### config.mk
export PLATFORM = ihp-sg13g2
export DESIGN_NAME = frame_capture
export DESIGN_NICKNAME = d
export VERILOG_FILES = /design/src/rtl/frame_capture.sv
export SDC_FILE = /design/constraint.sdc
export NUM_CORES = 1
export LEC_CHECK = 0
export ABC_AREA = 1
export BUFFER_PORTS_ARGS = -buffer_cell sg13g2_buf_4
export CORE_MARGIN = 24
export CORE_UTILIZATION = 55
export DETAILED_ROUTE_END_ITERATION = 10
export PLACE_DENSITY = 0.78
export SYNTH_ARGS = -nofsm -noshare
export SYNTH_HDL_FRONTEND = slang
export SYNTH_SLANG_ARGS = --single-unit
### constraint.sdc
create_clock -name video_clk -period 1.5 [get_ports video_clk]
set_clock_uncertainty 0.2 [all_clocks]
set_input_delay 0.225 -clock video_clk [delete_from_list [all_inputs] [get_ports video_clk]]
set_output_delay 0.225 -clock video_clk [all_outputs]
set_load 0.02 [all_outputs]
### src/rtl/frame_capture.sv
// Camera-to-frame-buffer writer: assembles RGB444 byte pairs into 12-bit pixel writes at x + y*H_ACTIVE.
// Latency: second byte of a pixel sampled at edge n -> write strobe, address and data valid after edge n+1.
// Backpressure: none; one write every other cycle at most, the BRAM write port must take every strobe.
module frame_capture #(
  parameter int H_ACTIVE = 640,
  parameter int V_ACTIVE = 480
) (
  input  logic        video_clk,
  input  logic        reset,
  input  logic        capture_en,
  input  logic        cam_vsync,
  input  logic        cam_href,
  input  logic [7:0]  cam_data,
  output logic [18:0] memory_addr,
  output logic [11:0] write_data,
  output logic        write_en,
  output logic        frame_done,
  output logic        busy
);

  // Window limits sized to the counters that are compared against them.
  localparam logic [10:0] X_LIMIT   = 11'(H_ACTIVE);
  localparam logic [9:0]  Y_LIMIT   = 10'(V_ACTIVE);
  localparam logic [18:0] LINE_STEP = 19'(H_ACTIVE);

  typedef enum logic [1:0] {
    IDLE       = 2'd0,
    WAIT_START = 2'd1,
    CAPTURE    = 2'd2
  } state_t;

  state_t state;
  state_t state_next;

  // Registered camera pins plus one extra delay on the framing strobes for edge detection.
  logic       vsync_q;
  logic       vsync_d;
  logic       href_q;
  logic       href_d;
  logic [7:0] data_q;

  logic vsync_fall;
  logic vsync_rise;
  logic href_fall;

  // FSM decodes
  logic frame_start;
  logic frame_end;

  // Pixel assembly state
  logic        byte_phase;
  logic [3:0]  red_nib;
  logic [10:0] x;
  logic [9:0]  y;
  logic [18:0] line_base;

  logic in_capture;
  logic pixel_done;
  logic in_window;
  logic pixel_write;

  assign vsync_fall = vsync_d & ~vsync_q;
  assign vsync_rise = ~vsync_d & vsync_q;
  assign href_fall  = href_d & ~href_q;

  assign in_capture  = (state == CAPTURE);
  // A pixel completes on the second byte of a pair; the line-end edge never coincides with a byte.
  assign pixel_done  = in_capture & href_q & byte_phase;
  assign in_window   = (x < X_LIMIT) && (y < Y_LIMIT);
  assign pixel_write = pixel_done & in_window;

  // Register the camera pins once so every decision below sees a single-cycle-aligned view.
  always_ff @(posedge video_clk) begin
    if (reset) begin
      vsync_q <= 1'b0;
      vsync_d <= 1'b0;
      href_q  <= 1'b0;
      href_d  <= 1'b0;
      data_q  <= 8'd0;
    end else begin
      vsync_q <= cam_vsync;
      vsync_d <= vsync_q;
      href_q  <= cam_href;
      href_d  <= href_q;
      data_q  <= cam_data;
    end
  end

  // State register.
  always_ff @(posedge video_clk) begin
    if (reset) begin
      state <= IDLE;
    end else begin
      state <= state_next;
    end
  end

  // Next-state logic: arm on enable, start on vsync fall, always finish a started frame on vsync rise.
  always_comb begin
    state_next  = state;
    frame_start = 1'b0;
    frame_end   = 1'b0;
    case (state)
      IDLE: begin
        if (capture_en) begin
          state_next = WAIT_START;
        end
      end
      WAIT_START: begin
        if (!capture_en) begin
          state_next = IDLE;
        end else if (vsync_fall) begin
          state_next  = CAPTURE;
          frame_start = 1'b1;
        end
      end
      CAPTURE: begin
        if (vsync_rise) begin
          frame_end  = 1'b1;
          state_next = capture_en ? WAIT_START : IDLE;
        end
      end
      default: begin
        state_next = IDLE;
      end
    endcase
  end

  // Byte pairing and x/y/line_base tracking; line end and frame end may land on the same cycle.
  always_ff @(posedge video_clk) begin
    if (reset) begin
      byte_phase <= 1'b0;
      red_nib    <= 4'd0;
      x          <= 11'd0;
      y          <= 10'd0;
      line_base  <= 19'd0;
    end else if (frame_start) begin
      byte_phase <= 1'b0;
      x          <= 11'd0;
      y          <= 10'd0;
      line_base  <= 19'd0;
    end else if (in_capture) begin
      if (href_fall) begin
        // An unpaired trailing byte is dropped by resetting the phase here.
        byte_phase <= 1'b0;
        x          <= 11'd0;
        if (y < Y_LIMIT) begin
          y         <= y + 10'd1;
          line_base <= line_base + LINE_STEP;
        end
      end else if (href_q) begin
        byte_phase <= ~byte_phase;
        if (!byte_phase) begin
          red_nib <= data_q[3:0];
        end else if (x < X_LIMIT) begin
          // x stops at the limit: anything past it is clipped anyway and the counter cannot wrap.
          x <= x + 11'd1;
        end
      end
    end
  end

  // Registered write port and status outputs; address and data hold between strobes.
  always_ff @(posedge video_clk) begin
    if (reset) begin
      memory_addr <= 19'd0;
      write_data  <= 12'd0;
      write_en    <= 1'b0;
      frame_done  <= 1'b0;
      busy        <= 1'b0;
    end else begin
      write_en   <= pixel_write;
      frame_done <= frame_end;
      busy       <= in_capture;
      if (pixel_write) begin
        memory_addr <= line_base + {8'd0, x};
        write_data  <= {red_nib, data_q};
      end
    end
  end

endmodule

---- After elaboration in Yosys (flattened, before gate mapping) ----
Cells that the tools add are included.
storage, ports and cells
  register bits ........................... 93
  input bits .............................. 13
  logic and storage cells ................. 68
operators by class
  add/sub/neg operators ................... 4
  order comparisons ....................... 2
  eq/ne operators ......................... 5
  multiplexer cells ....................... 16
  bitwise logic cells ..................... 13
  reduce and logical (&&, ||, !) cells .... 12
operators with widths
  kind                                                                     count
  11-bit 2-to-1 mux                                                        4
  19-bit by 10-bit adder with 19-bit output (second input constant)        1
  19-bit by 11-bit adder with 19-bit output                                1
  11-bit by 1-bit adder with 11-bit output (second input constant)         1
  11-bit by 10-bit < comparator with 1-bit output (second input constant)  1
  10-bit by 1-bit adder with 10-bit output (second input constant)         1
  10-bit by 9-bit < comparator with 1-bit output (second input constant)   1
  2-bit 2-to-1 mux                                                         4
  1-bit 2-to-1 mux                                                         7
  1-bit NOT                                                                7
  1-bit bitwise AND                                                        6
  2-bit one-hot mux with 3 select lines                                    1
  3-bit AND reduction                                                      2
  2-bit nonzero test                                                       3
  5-bit AND reduction                                                      1
  2-bit != test (second input constant)                                    2
  4-bit AND reduction                                                      1
  2-bit OR reduction                                                       2
  3-bit != test (second input constant)                                    1
  2-bit by 1-bit == test with 1-bit output (second input constant)         1
  2-bit == test (second input constant)                                    1
  2-bit logical NOT                                                        1
  2-bit AND reduction                                                      1
  1-bit logical AND                                                        1

---- Logic depth before layout (Yosys ltp) ----
Gate-level depths: netlist of run 1.
  depth after elaboration ................. 7
  mapped depth ............................ 11
  gate-level depth less buffers ........... 11

---- Worst setup path before layout of run 1 ----
Ideal clock, no wire load.
  kind .................................... register to register
  from .................................... register state[1]
  to ...................................... register x[6]
  library setup time ...................... 0.123 ns
  arrival ................................. 1.040 ns
  data required time ...................... 1.177 ns
  slack ................................... 0.138 ns
  cell stages (with the launch flop) ...... 10
  path through ............................ dfrbpq_1 inv_4 nor2_2 nand2_2 nor4_2 nor2_2 nor3_2 nand2_2 nor3_1 nor3_2
on the way
  cells in the longest elaborated chain, start to end .. 3
RTL lines
  what                                      line  RTL
  start, declared                           32    state_t state;
  start signal, assigned                    94    state <= state_next;
  2-bit by 1-bit == test with 1-bit output  103   case (state)
  1-bit 2-to-1 mux                          103
  2-bit OR reduction (no line)              n/a
  end signal, assigned                      157   x <= x + 11'd1;
  end, declared                             53    logic [10:0] x;
Parallel ways exist; a longest one is shown, timed or not.
A chain may end at the register's enable or synchronous reset.

---- Worst setup path after layout of run 1 ----
Same ends and word-level chain as after synthesis.

==> run_results.csv, run 1 <==
group,metric,value,unit
synthesis,synth-seq-area-share,0.576,
power,peakVddDrop,8.50,mV
routing,ant_nets,0,
placed_design,dpl.cell_count,601,
critical_path,rrSetupSlack,0.05,ns
power,p_comb_frac,0.033,
global_route,track_usage,0.0673,
critical_path,required,1.51,ns
finish,fin_cells,656,
synthesis,synthCells,452,
critical_path,arrival,1.45,ns
critical_path,path_cells,"inv_4 -> nor2_2 -> nand2_2 -> nor4_2 -> nor2_2 -> nor3_2 -> nand2_2 -> nor2_2 -> nor2_1 -> nor3_2",
timing,fmax,691,MHz
floorplan,core,12600,um2
critical_path,timing.rr.start,"state[1]",
routing,drcViolationCount,0,
worst_hold_path,hold_path.class,"in -> reg",
critical_path,critPathMaxStageDelay,0.20,ns
critical_path,end_kind,"register",
routing,via_per_inst,5.12,
synthesis,synthSimpleGateAreaFrac,0.205,
timing,hold_violations,0,
critical_path,startpoint,"state[1]",
routing,firstDrtPassIters,4,
critical_path,cp_slowest_cell,"dfrbpq_2",
timing,rsz0062_at_grt,"true",
critical_path,crit_top_cell,"nor2_2",
floorplan,ios,47,
critical_path,worstSetupEndpoint,"x[6]",
timing,slew_headroom,0.874,
routing,drt-initial-drc-count,186,
floorplan,die-area,26700,um2
synthesis,synth_area,7310,um2
critical_path,path_class,"reg -> reg",
power,p_int,4.02,mW
synthesis,yosys.area.top_type_share,0.576,
synthesis,synthMuxAreaShare,0,
routing,routed-wl-metal3,5320,um
synthesis,avgSynthCellArea,16.2,um2
clocking,cts.sinks,86,
power,power,4.70,mW
global_route,grt_max_degree,17,
placed_design,dp_hpwl,9590,um
clocking,cts_root_buf,"buf_4",
critical_path,cp.depth,10,
global_route,overflow,0,
power,power_switching,680,uW
status,outcome,"finished with violations",
critical_path,start_kind,"register",
finish,antenna_cells,0,
finish,syn2layout_area_growth,33.2,%
synthesis,synth_cell_types,26,
synthesis,yosys_register_bits,86,
finish,layout-drive-gt1-share,0.188,
synthesis,synth_comb_area_leader,"simple AND/OR/NAND/NOR gates",
power,p_seq_frac,0.668,
synthesis,synth_xor_area_frac,0.0318,
power,p_sw_frac,0.145,
synthesis,yosysTopAreaCell,"dfrbpq_1",
critical_path,r2r_cells,10,
run,cap_violations,0,
placed_design,gp_congestion,0.543,
clocking,clk_pin_slew,0.03,ns
timing,finalSetupViolations,0,
timing,min_period,1.45,ns
floorplan,die_h,163,um
power,power_density,482,nW/um2
floorplan,die_x,163,um
global_route,first_global_vias,3486,
floorplan,tapCellCount,0,
global_route,grt_pass1_wl,20500,um
clocking,cts_max_path_buffers,2,
timing,finalCritPeriodShare,0.964,
timing,maxSlewViolCount,0,
timing,tightestPinTransition,0.315,ns
synthesis,yosys-top-cells-area,"dfrbpq_1 (58%), a21oi_1 (7.4%), nand2_1 (5.1%)",
routing,wl_metal4,273,um
clocking,tritoncts,"done",
floorplan,initial_core_util,0.579,
status,violations,"max-fanout violations",
routing,wire_per_inst,19.5,um
critical_path,crit_buf_inv,1,
power,leakagePower,246,nW
synthesis,synth_flop_cell,"dfrbpq_1",
clocking,insertion_delay,0.34,ns
critical_path,critical_path.top_delay_family,"simple AND/OR/NAND/NOR gates",
routing,wl_metal2,7170,um
clocking,htreeDepth,4,
critical_path,crit_fanout,3,
synthesis,ys_top_cells_by_count,"dfrbpq_1 (86), inv_1 (62), a21oi_1 (60), nand2_1 (51), nor2_1 (37)",
finish,nNetsFinal,661,
synthesis,synth.most_common_cell,"dfrbpq_1",
placed_design,io_buffers,46,
critical_path,r2r-end,"x[6]",
routing,drt-total-wl,12800,um
clocking,cts_made_buffers,17,
floorplan,rows,29,
global_route,antenna_found_initial,0,
synthesis,yosys_warnings,1,
power,clkPwrFrac,0.299,
finish,nFillCells,529,
routing,vias,3360,
timing,drv_fanout,1,
synthesis,synth_compound_area_frac,0.119,
==> final cells by class <==
class	instances	area, um2	share of cell area
clock inverter	10	54.4	0.00559
sequential	86	4220	0.433
inverter	64	367	0.0376
clock buffer	17	392	0.0403
multi-input combinational	284	2670	0.274
tie	86	624	0.0641
timing repair buffer	109	1410	0.145
==> how the worst min path moves through the flow <==
stage	slack, ns	endpoint	startpoint	depth (start not counted)
2_1_floorplan	0.05	frame_done	vsync_d	1
3_3_place_gp	0.07	y[9]	y[9]	1
3_5_place_dp	0.07	frame_done	vsync_d	1
4_1_cts	0.005	state[1]	capture_en	5
5_1_grt	0.01	state[1]	capture_en	5
6_report	0.02	state[1]	capture_en	5
==> sequential cells by signal, indices dropped and copies added, names as in the netlist <==
signal and count:
vsync_d 1, write_en 1, y 10, red_nib 4, x 11, byte_phase 1
frame_done 1, href_d 1, memory_addr 19, vsync_q 1, data_q 8, write_data 12
busy 1, href_q 1, state 2, line_base 12
==> power by group through the flow <==
stage	registers [mW]	clock network, mW	logic [mW]
floorplan	3.17	0	0.0766
global placement	3.17	0	0.116
detailed placement	3.17	0	0.119
CTS	3.14	1.45	0.141
global route	3.14	1.55	0.170
finish	3.14	1.40	0.153
==> cell families after synthesis <==
logic type / Yosys count
compound gates: 96
flops: 86
xor+xnor: 16
other cells: 1
simple gates: 172
buf+inv: 81
==> worst min-delay path, delay by kind of cell <==
kind            cells  cell delay, ns
compound gates      1            0.08
buf+inv             2            0.11
simple gates        2            0.10
==> metal layers <==
layer | up-vias | GRT usage | share of wire
Metal2 | 1453 | 0.171 | 0.56
Metal5 | - | 0 | 0
Metal1 | 1848 | - | -
Metal4 | 0 | 0.00188 | 0.021
Metal3 | 59 | 0.104 | 0.42
==> stage by stage <==
step                      setup slack, ns  instance area, um2  setup TNS (ns)  utilization  hold WS, ns
after floorplan                     0.138                7930               0            -       0.0545
after global placement             0.0441                8770               0        0.694       0.0674
after detailed placement           0.0167                8770               0        0.694       0.0687
after CTS                         0.00429                9430               0        0.747      0.00518
after global routing              -0.0579                9740          -0.309        0.771       0.0121
final                              0.0537                9740               0        0.771       0.0160
==> timing repair <==
action / 4_1_cts / 5_1_grt
hold buffers: 13 / 0
setup buffers: 1 / 14
gates resized for setup: 2 / 36
pin swaps: 1 / 14
hold endpoints to repair: 14 / 0
endpoints found under the setup margin: 2 / 57
==> cells in the final DEF, fill, tap and decap left out, drive strengths merged <==
cell type,synthesis,final
xnor2,13,13
nand3,17,17
nor2b,14,14
nor2,41,41
buf,17,113
o21ai,36,36
inv,64,74
nand2b,1,1
a21oi,60,60
nor4,2,2
and3,3,3
nor3,31,31
dlygate4sd3,0,13
tiehi,1,86
nand4,2,2
nand2,60,60
xor2,3,3
dfrbpq,86,86
and2,1,1
(Power assumes the default switching activity.)
==> inputs of run 2 (changes only) <==
==> constraint.sdc (replaced) <==
create_clock -name video_clk -period 1.5 [get_ports video_clk]
set_clock_uncertainty 0.2 [all_clocks]
set_input_delay 0.15 -clock video_clk [delete_from_list [all_inputs] [get_ports video_clk]]
set_output_delay 0.15 -clock video_clk [all_outputs]
set_load 0.02 [all_outputs]
==> run_results.csv, run 2 (same netlist as run 1, synthesis figures left out) <==
group,metric,value,unit
critical_path,critPathMaxStageDelay,0.35,ns
timing,finalSetupViolations,0,
critical_path,cp_slowest_cell,"dlygate4sd3_1",
worst_hold_path,hold_path.class,"reg -> reg",
critical_path,path_cells,"dlygate4sd3_1 -> buf_4 -> inv_1 -> nor3_2 -> inv_1 -> a21oi_2 -> nor3_1 -> nand2_1 -> nand2_2 -> inv_2 -> nand2_2 -> nor3_1",
power,peakVddDrop,7.36,mV
floorplan,ios,47,
finish,syn2layout_area_growth,33.0,%
placed_design,dp_hpwl,9620,um
clocking,cts_made_buffers,17,
worst_hold_path,hold_path_end,"write_data[5]",
floorplan,initial_core_util,0.579,
critical_path,required,1.50,ns
floorplan,die_h,163,um
placed_design,placed_area,8770,um2
critical_path,rrSetupSlack,0.03,ns
status,outcome,"finished with violations",
routing,drt-total-wl,13000,um
global_route,first_global_vias,3483,
critical_path,path_class,"in -> reg",
floorplan,core,12600,um2
clocking,insertion_delay,0.34,ns
floorplan,die-area,26700,um2
power,power_density,484,nW/um2
routing,drcViolationCount,0,
global_route,metal4_usage,0,
critical_path,critical_path.top_delay_family,"buffers and inverters",
finish,nNetsFinal,664,
routing,firstDrtPassIters,4,
clocking,tritoncts,"done",
critical_path,r2r-end,"x[3]",
timing,rsz0062_at_grt,"true",
critical_path,start_kind,"input pin",
timing,drv_fanout,1,
routing,vias,3365,
routing,wire_per_inst,19.7,um
floorplan,rows,29,
worst_hold_path,hold_depth,2,
finish,layout-drive-gt1-share,0.194,
critical_path,arrival,1.48,ns
routing,via_per_inst,5.11,
timing,fmax,675,MHz
critical_path,crit_buf_inv,5,
global_route,antenna_found_initial,0,
timing,finalCritPeriodShare,0.988,
finish,nFillCells,538,
global_route,grt_pass1_wl,20900,um
power,power,4.71,mW
floorplan,tapCellCount,0,
global_route,use_metal3,0.104,
finish,top_regs,"memory_addr x19, line_base x12, write_data x12",
finish,fin_util,0.770,
finish,largest_reg_flops,19,
global_route,use_metal2,0.176,
timing,hold_slack,0.0878,ns
routing,drt-initial-drc-count,184,
timing,tightestPinTransition,0.333,ns
finish,stdcell_area,9720,um2
clocking,cts_max_path_buffers,2,
global_route,grt_max_degree,17,
placed_design,gp_congestion,0.542,
timing,slew_headroom,0.867,
finish,antenna_cells,0,
clocking,cts_root_buf,"buf_4",
floorplan,die_x,163,um
clocking,cts.sinks,86,
critical_path,crit_fanout,6,
run,cap_violations,0,
timing,min_period,1.48,ns
critical_path,timing.rr.start,"state[1]",
global_route,track_usage,0.0681,
worst_hold_path,min-delay-start,"write_data[5]",
global_route,busiest_layer,"Metal2",
power,leakagePower,244,nW
finish,layout_commonest_cell,"tiehi",
clocking,clk_pin_slew,0.03,ns
finish,mostFrequentLayoutCells,"tiehi (86), dfrbpq_1 (81), inv_1 (66), a21oi_1 (57), buf_4 (51)",
timing,maxSlewViolCount,0,
finish,top_register,"memory_addr",
status,violations,"max-fanout violations",
critical_path,r2r_cells,10,
clocking,htreeDepth,4,
placed_design,io_buffers,46,
global_route,overflow,0,
routing,ant_nets,0,
critical_path,end_kind,"register",
timing,hold_violations,0,
run 2: cell count changes in the layout (fill, tap and decap cells not counted), sizes merged:
cell,delta
dlygate4sd3,+4
buf,-1
run 2: per-layer routing:
metal	up-vias	wire, um
Metal1	1854	-
Metal3	35	5390
Metal2	1476	7500
Metal4	0	109
Metal5	-	0
run 2: worst max-delay path by stage:
stage               startpoint              end  slack [ns]  cells after the start
floorplan             state[1]             x[6]        0.14                      9
global placement          x[8]    write_data[4]        0.04                      8
detailed placement        x[8]    write_data[7]        0.02                      8
CTS                       x[7]  memory_addr[18]       0.007                     10
global route          state[0]             x[3]       -0.07                     10
finish              capture_en             x[3]        0.02                     12
run 2: what timing repair did:
action                                  CTS  global route
hold buffers                             17             0
endpoints found under the setup margin    0            55
setup buffers                             0            14
resized for setup                         0            37
endpoints found under the hold margin    21             0
run 2: through the flow:
step | TNS [ns] | setup slack [ns] | std cells
finish | 0 | 0.0185 | 659
global placement | 0 | 0.0386 | 601
CTS | 0 | 0.00723 | 645
detailed placement | 0 | 0.0236 | 601
floorplan | 0 | 0.138 | 537
global route | -0.290 | -0.0706 | 659
run 2: cell type report:
cell class,instances,area (um2),area share
Sequential cell,86,4220,0.434
Multi-Input combinational cell,284,2680,0.276
Timing Repair Buffer,112,1380,0.142
Tie cell,86,624,0.0642
Clock buffer,17,392,0.0403
Inverter,64,367,0.0377
Clock inverter,10,54.4,0.00560
run 2: worst register-to-register path, stage by stage (launching register included):
cell      delay [ns]
dfrbpq_2        0.20
buf_1           0.10
nor3_2          0.10
inv_1           0.07
a21oi_2         0.07
nor3_1          0.06
nand2_1         0.07
nand2_2         0.12
inv_2           0.08
nand2_2         0.14
nor3_1          0.13
run 2: report_power, final:
part	internal, mW	total [mW]	switching (mW)
Combinational	0.0702	0.161	0.0904
Sequential	3.13	3.14	0.00989
Clock	0.825	1.41	0.588
Total	4.02	4.71	0.688
==> inputs of run 3 (changes only) <==
- REMOVE_ABC_BUFFERS: not set -> 1
==> run_results.csv, run 3 (same netlist as run 1, synthesis figures left out) <==
group,metric,value,unit
status,outcome,"finished with violations",
status,violations,"max-fanout violations",
floorplan,die_h,163,um
power,p_comb_frac,0.034,
critical_path,crit_fanout,4,
power,clkPwrFrac,0.300,
run,cap_violations,0,
floorplan,rows,29,
timing,drv_fanout,1,
timing,fmax,702,MHz
finish,layout-drive-gt1-share,0.184,
placed_design,dp_hpwl,9730,um
clocking,insertion_delay,0.34,ns
finish,fin_util,0.768,
power,power_density,486,nW/um2
clocking,htreeDepth,4,
clocking,cts.sinks,86,
floorplan,ios,47,
global_route,grt_max_degree,17,
timing,finalCritPeriodShare,0.950,
critical_path,timing.rr.start,"line_base[7]",
critical_path,rrSetupSlack,0.08,ns
power,p_int,4.02,mW
global_route,first_global_vias,3258,
routing,ant_nets,0,
clocking,cts_made_buffers,17,
finish,largest_reg_flops,19,
floorplan,die_x,163,um
finish,layout_commonest_cell,"tiehi",
floorplan,core,12600,um2
timing,hold_violations,0,
global_route,overflow,0,
timing,setup_slack,0.0751,ns
placed_design,io_buffers,46,
power,power_switching,690,uW
critical_path,startpoint,"line_base[7]",
routing,firstDrtPassIters,4,
routing,drt-total-wl,12800,um
critical_path,arrival,1.44,ns
timing,finalSetupViolations,0,
power,p_seq_frac,0.666,
critical_path,start_kind,"register",
timing,slew_headroom,0.910,
critical_path,end_kind,"register",
critical_path,r2r_cells,10,
power,power,4.71,mW
finish,nNetsFinal,664,
critical_path,worstSetupEndpoint,"memory_addr[18]",
global_route,antenna_found_initial,0,
finish,top_regs,"memory_addr x19, line_base x12, write_data x12",
critical_path,required,1.52,ns
timing,min_period,1.42,ns
finish,syn2layout_area_growth,32.7,%
clocking,clk_pin_slew,0.03,ns
clocking,cts_root_buf,"buf_4",
power,p_sw_frac,0.146,
finish,top_register,"memory_addr",
power,leakagePower,247,nW
floorplan,die-area,26700,um2
floorplan,initial_core_util,0.579,
critical_path,path_class,"reg -> reg",
finish,antenna_cells,0,
timing,fin_tns_setup,0,ns
critical_path,r2r-end,"memory_addr[18]",
routing,vias,3350,
timing,tightestPinTransition,0.224,ns
routing,drt-initial-drc-count,229,
timing,rsz0062_at_grt,"true",
routing,via_per_inst,5.08,
placed_design,gp_congestion,0.526,
routing,drcViolationCount,0,
timing,maxSlewViolCount,0,
power,peakVddDrop,6.29,mV
clocking,tritoncts,"done",
floorplan,tapCellCount,0,
clocking,cts_max_path_buffers,2,
finish,mostFrequentLayoutCells,"tiehi (86), dfrbpq_1 (82), inv_1 (69), a21oi_1 (58), buf_4 (50)",
worst_hold_path,hold_path.class,"reg -> reg",
placed_design,preCtsSetupSlack,-0.00674,ns
global_route,track_usage,0.0676,
timing,hold_slack,0.0788,ns
global_route,grt_pass1_wl,20400,um
routing,wire_per_inst,19.4,um
-- run 3: cell types whose count changed in the layout (fill, tap and decap cells not counted), sizes merged --
cell         change
buf              +2
dlygate4sd3      -2
-- run 3: final cells by class --
type | instances | area (um2)
Clock buffer | 17 | 392
Clock inverter | 10 | 54.4
Fill cell | 523 | 2920
Inverter | 64 | 361
Multi-Input combinational cell | 284 | 2690
Sequential cell | 86 | 4220
Tie cell | 86 | 624
Timing Repair Buffer | 112 | 1370
-- run 3: timing repair --
item,4_1_cts,5_1_grt
gates cloned,0,0
resized for setup,1,27
endpoints found under the hold margin,18,0
setup buffers,0,7
hold buffers,15,0
pin swaps,0,6
endpoints found under the setup margin,1,41
-- run 3: worst min-delay path by stage --
stage | from | endpoint | slack [ns] | cells past startpoint
global placement | y[9] | y[9] | 0.07 | 1
detailed placement | y[9] | y[9] | 0.07 | 1
floorplan | reset | state[1] | 0.003 | 1
finish | y[9] | y[9] | 0.08 | 1
CTS | y[9] | y[9] | 0.08 | 1
global route | vsync_d | frame_done | 0.08 | 1
-- run 3: layer usage --
metal | track usage | routed length (um) | up-vias
Metal5 | 0 | 0 | -
Metal4 | 0 | 359 | 0
Metal3 | 0.0905 | 4810 | 73
Metal2 | 0.192 | 7630 | 1431
Metal1 | - | - | 1846
-- run 3: through the flow --
step | cells | cell area [um2]
2_1_floorplan | 520 | 7800
3_3_place_gp | 610 | 8850
6_report | 659 | 9700
5_1_grt | 659 | 9700
4_1_cts | 652 | 9540
3_5_place_dp | 610 | 8850
-- run 3: power groups by stage --
stage | registers, mW | logic [mW] | clock network, mW
after global placement | 3.17 | 0.123 | 0
after detailed placement | 3.17 | 0.126 | 0
final | 3.14 | 0.161 | 1.41
after floorplan | 3.17 | 0.0704 | 0
after global routing | 3.14 | 0.179 | 1.53
after CTS | 3.14 | 0.151 | 1.44
-- run 3: critical path, cell delays in order, from the launching register on --
cell	delay [ns]
dfrbpq_2	0.21
nand2_2	0.06
o21ai_1	0.16
nand2_1	0.10
nand3_1	0.06
nand3_1	0.14
nor2b_2	0.13
nand2_2	0.07
nand2_1	0.04
nor2b_1	0.10
nor2_1	0.04
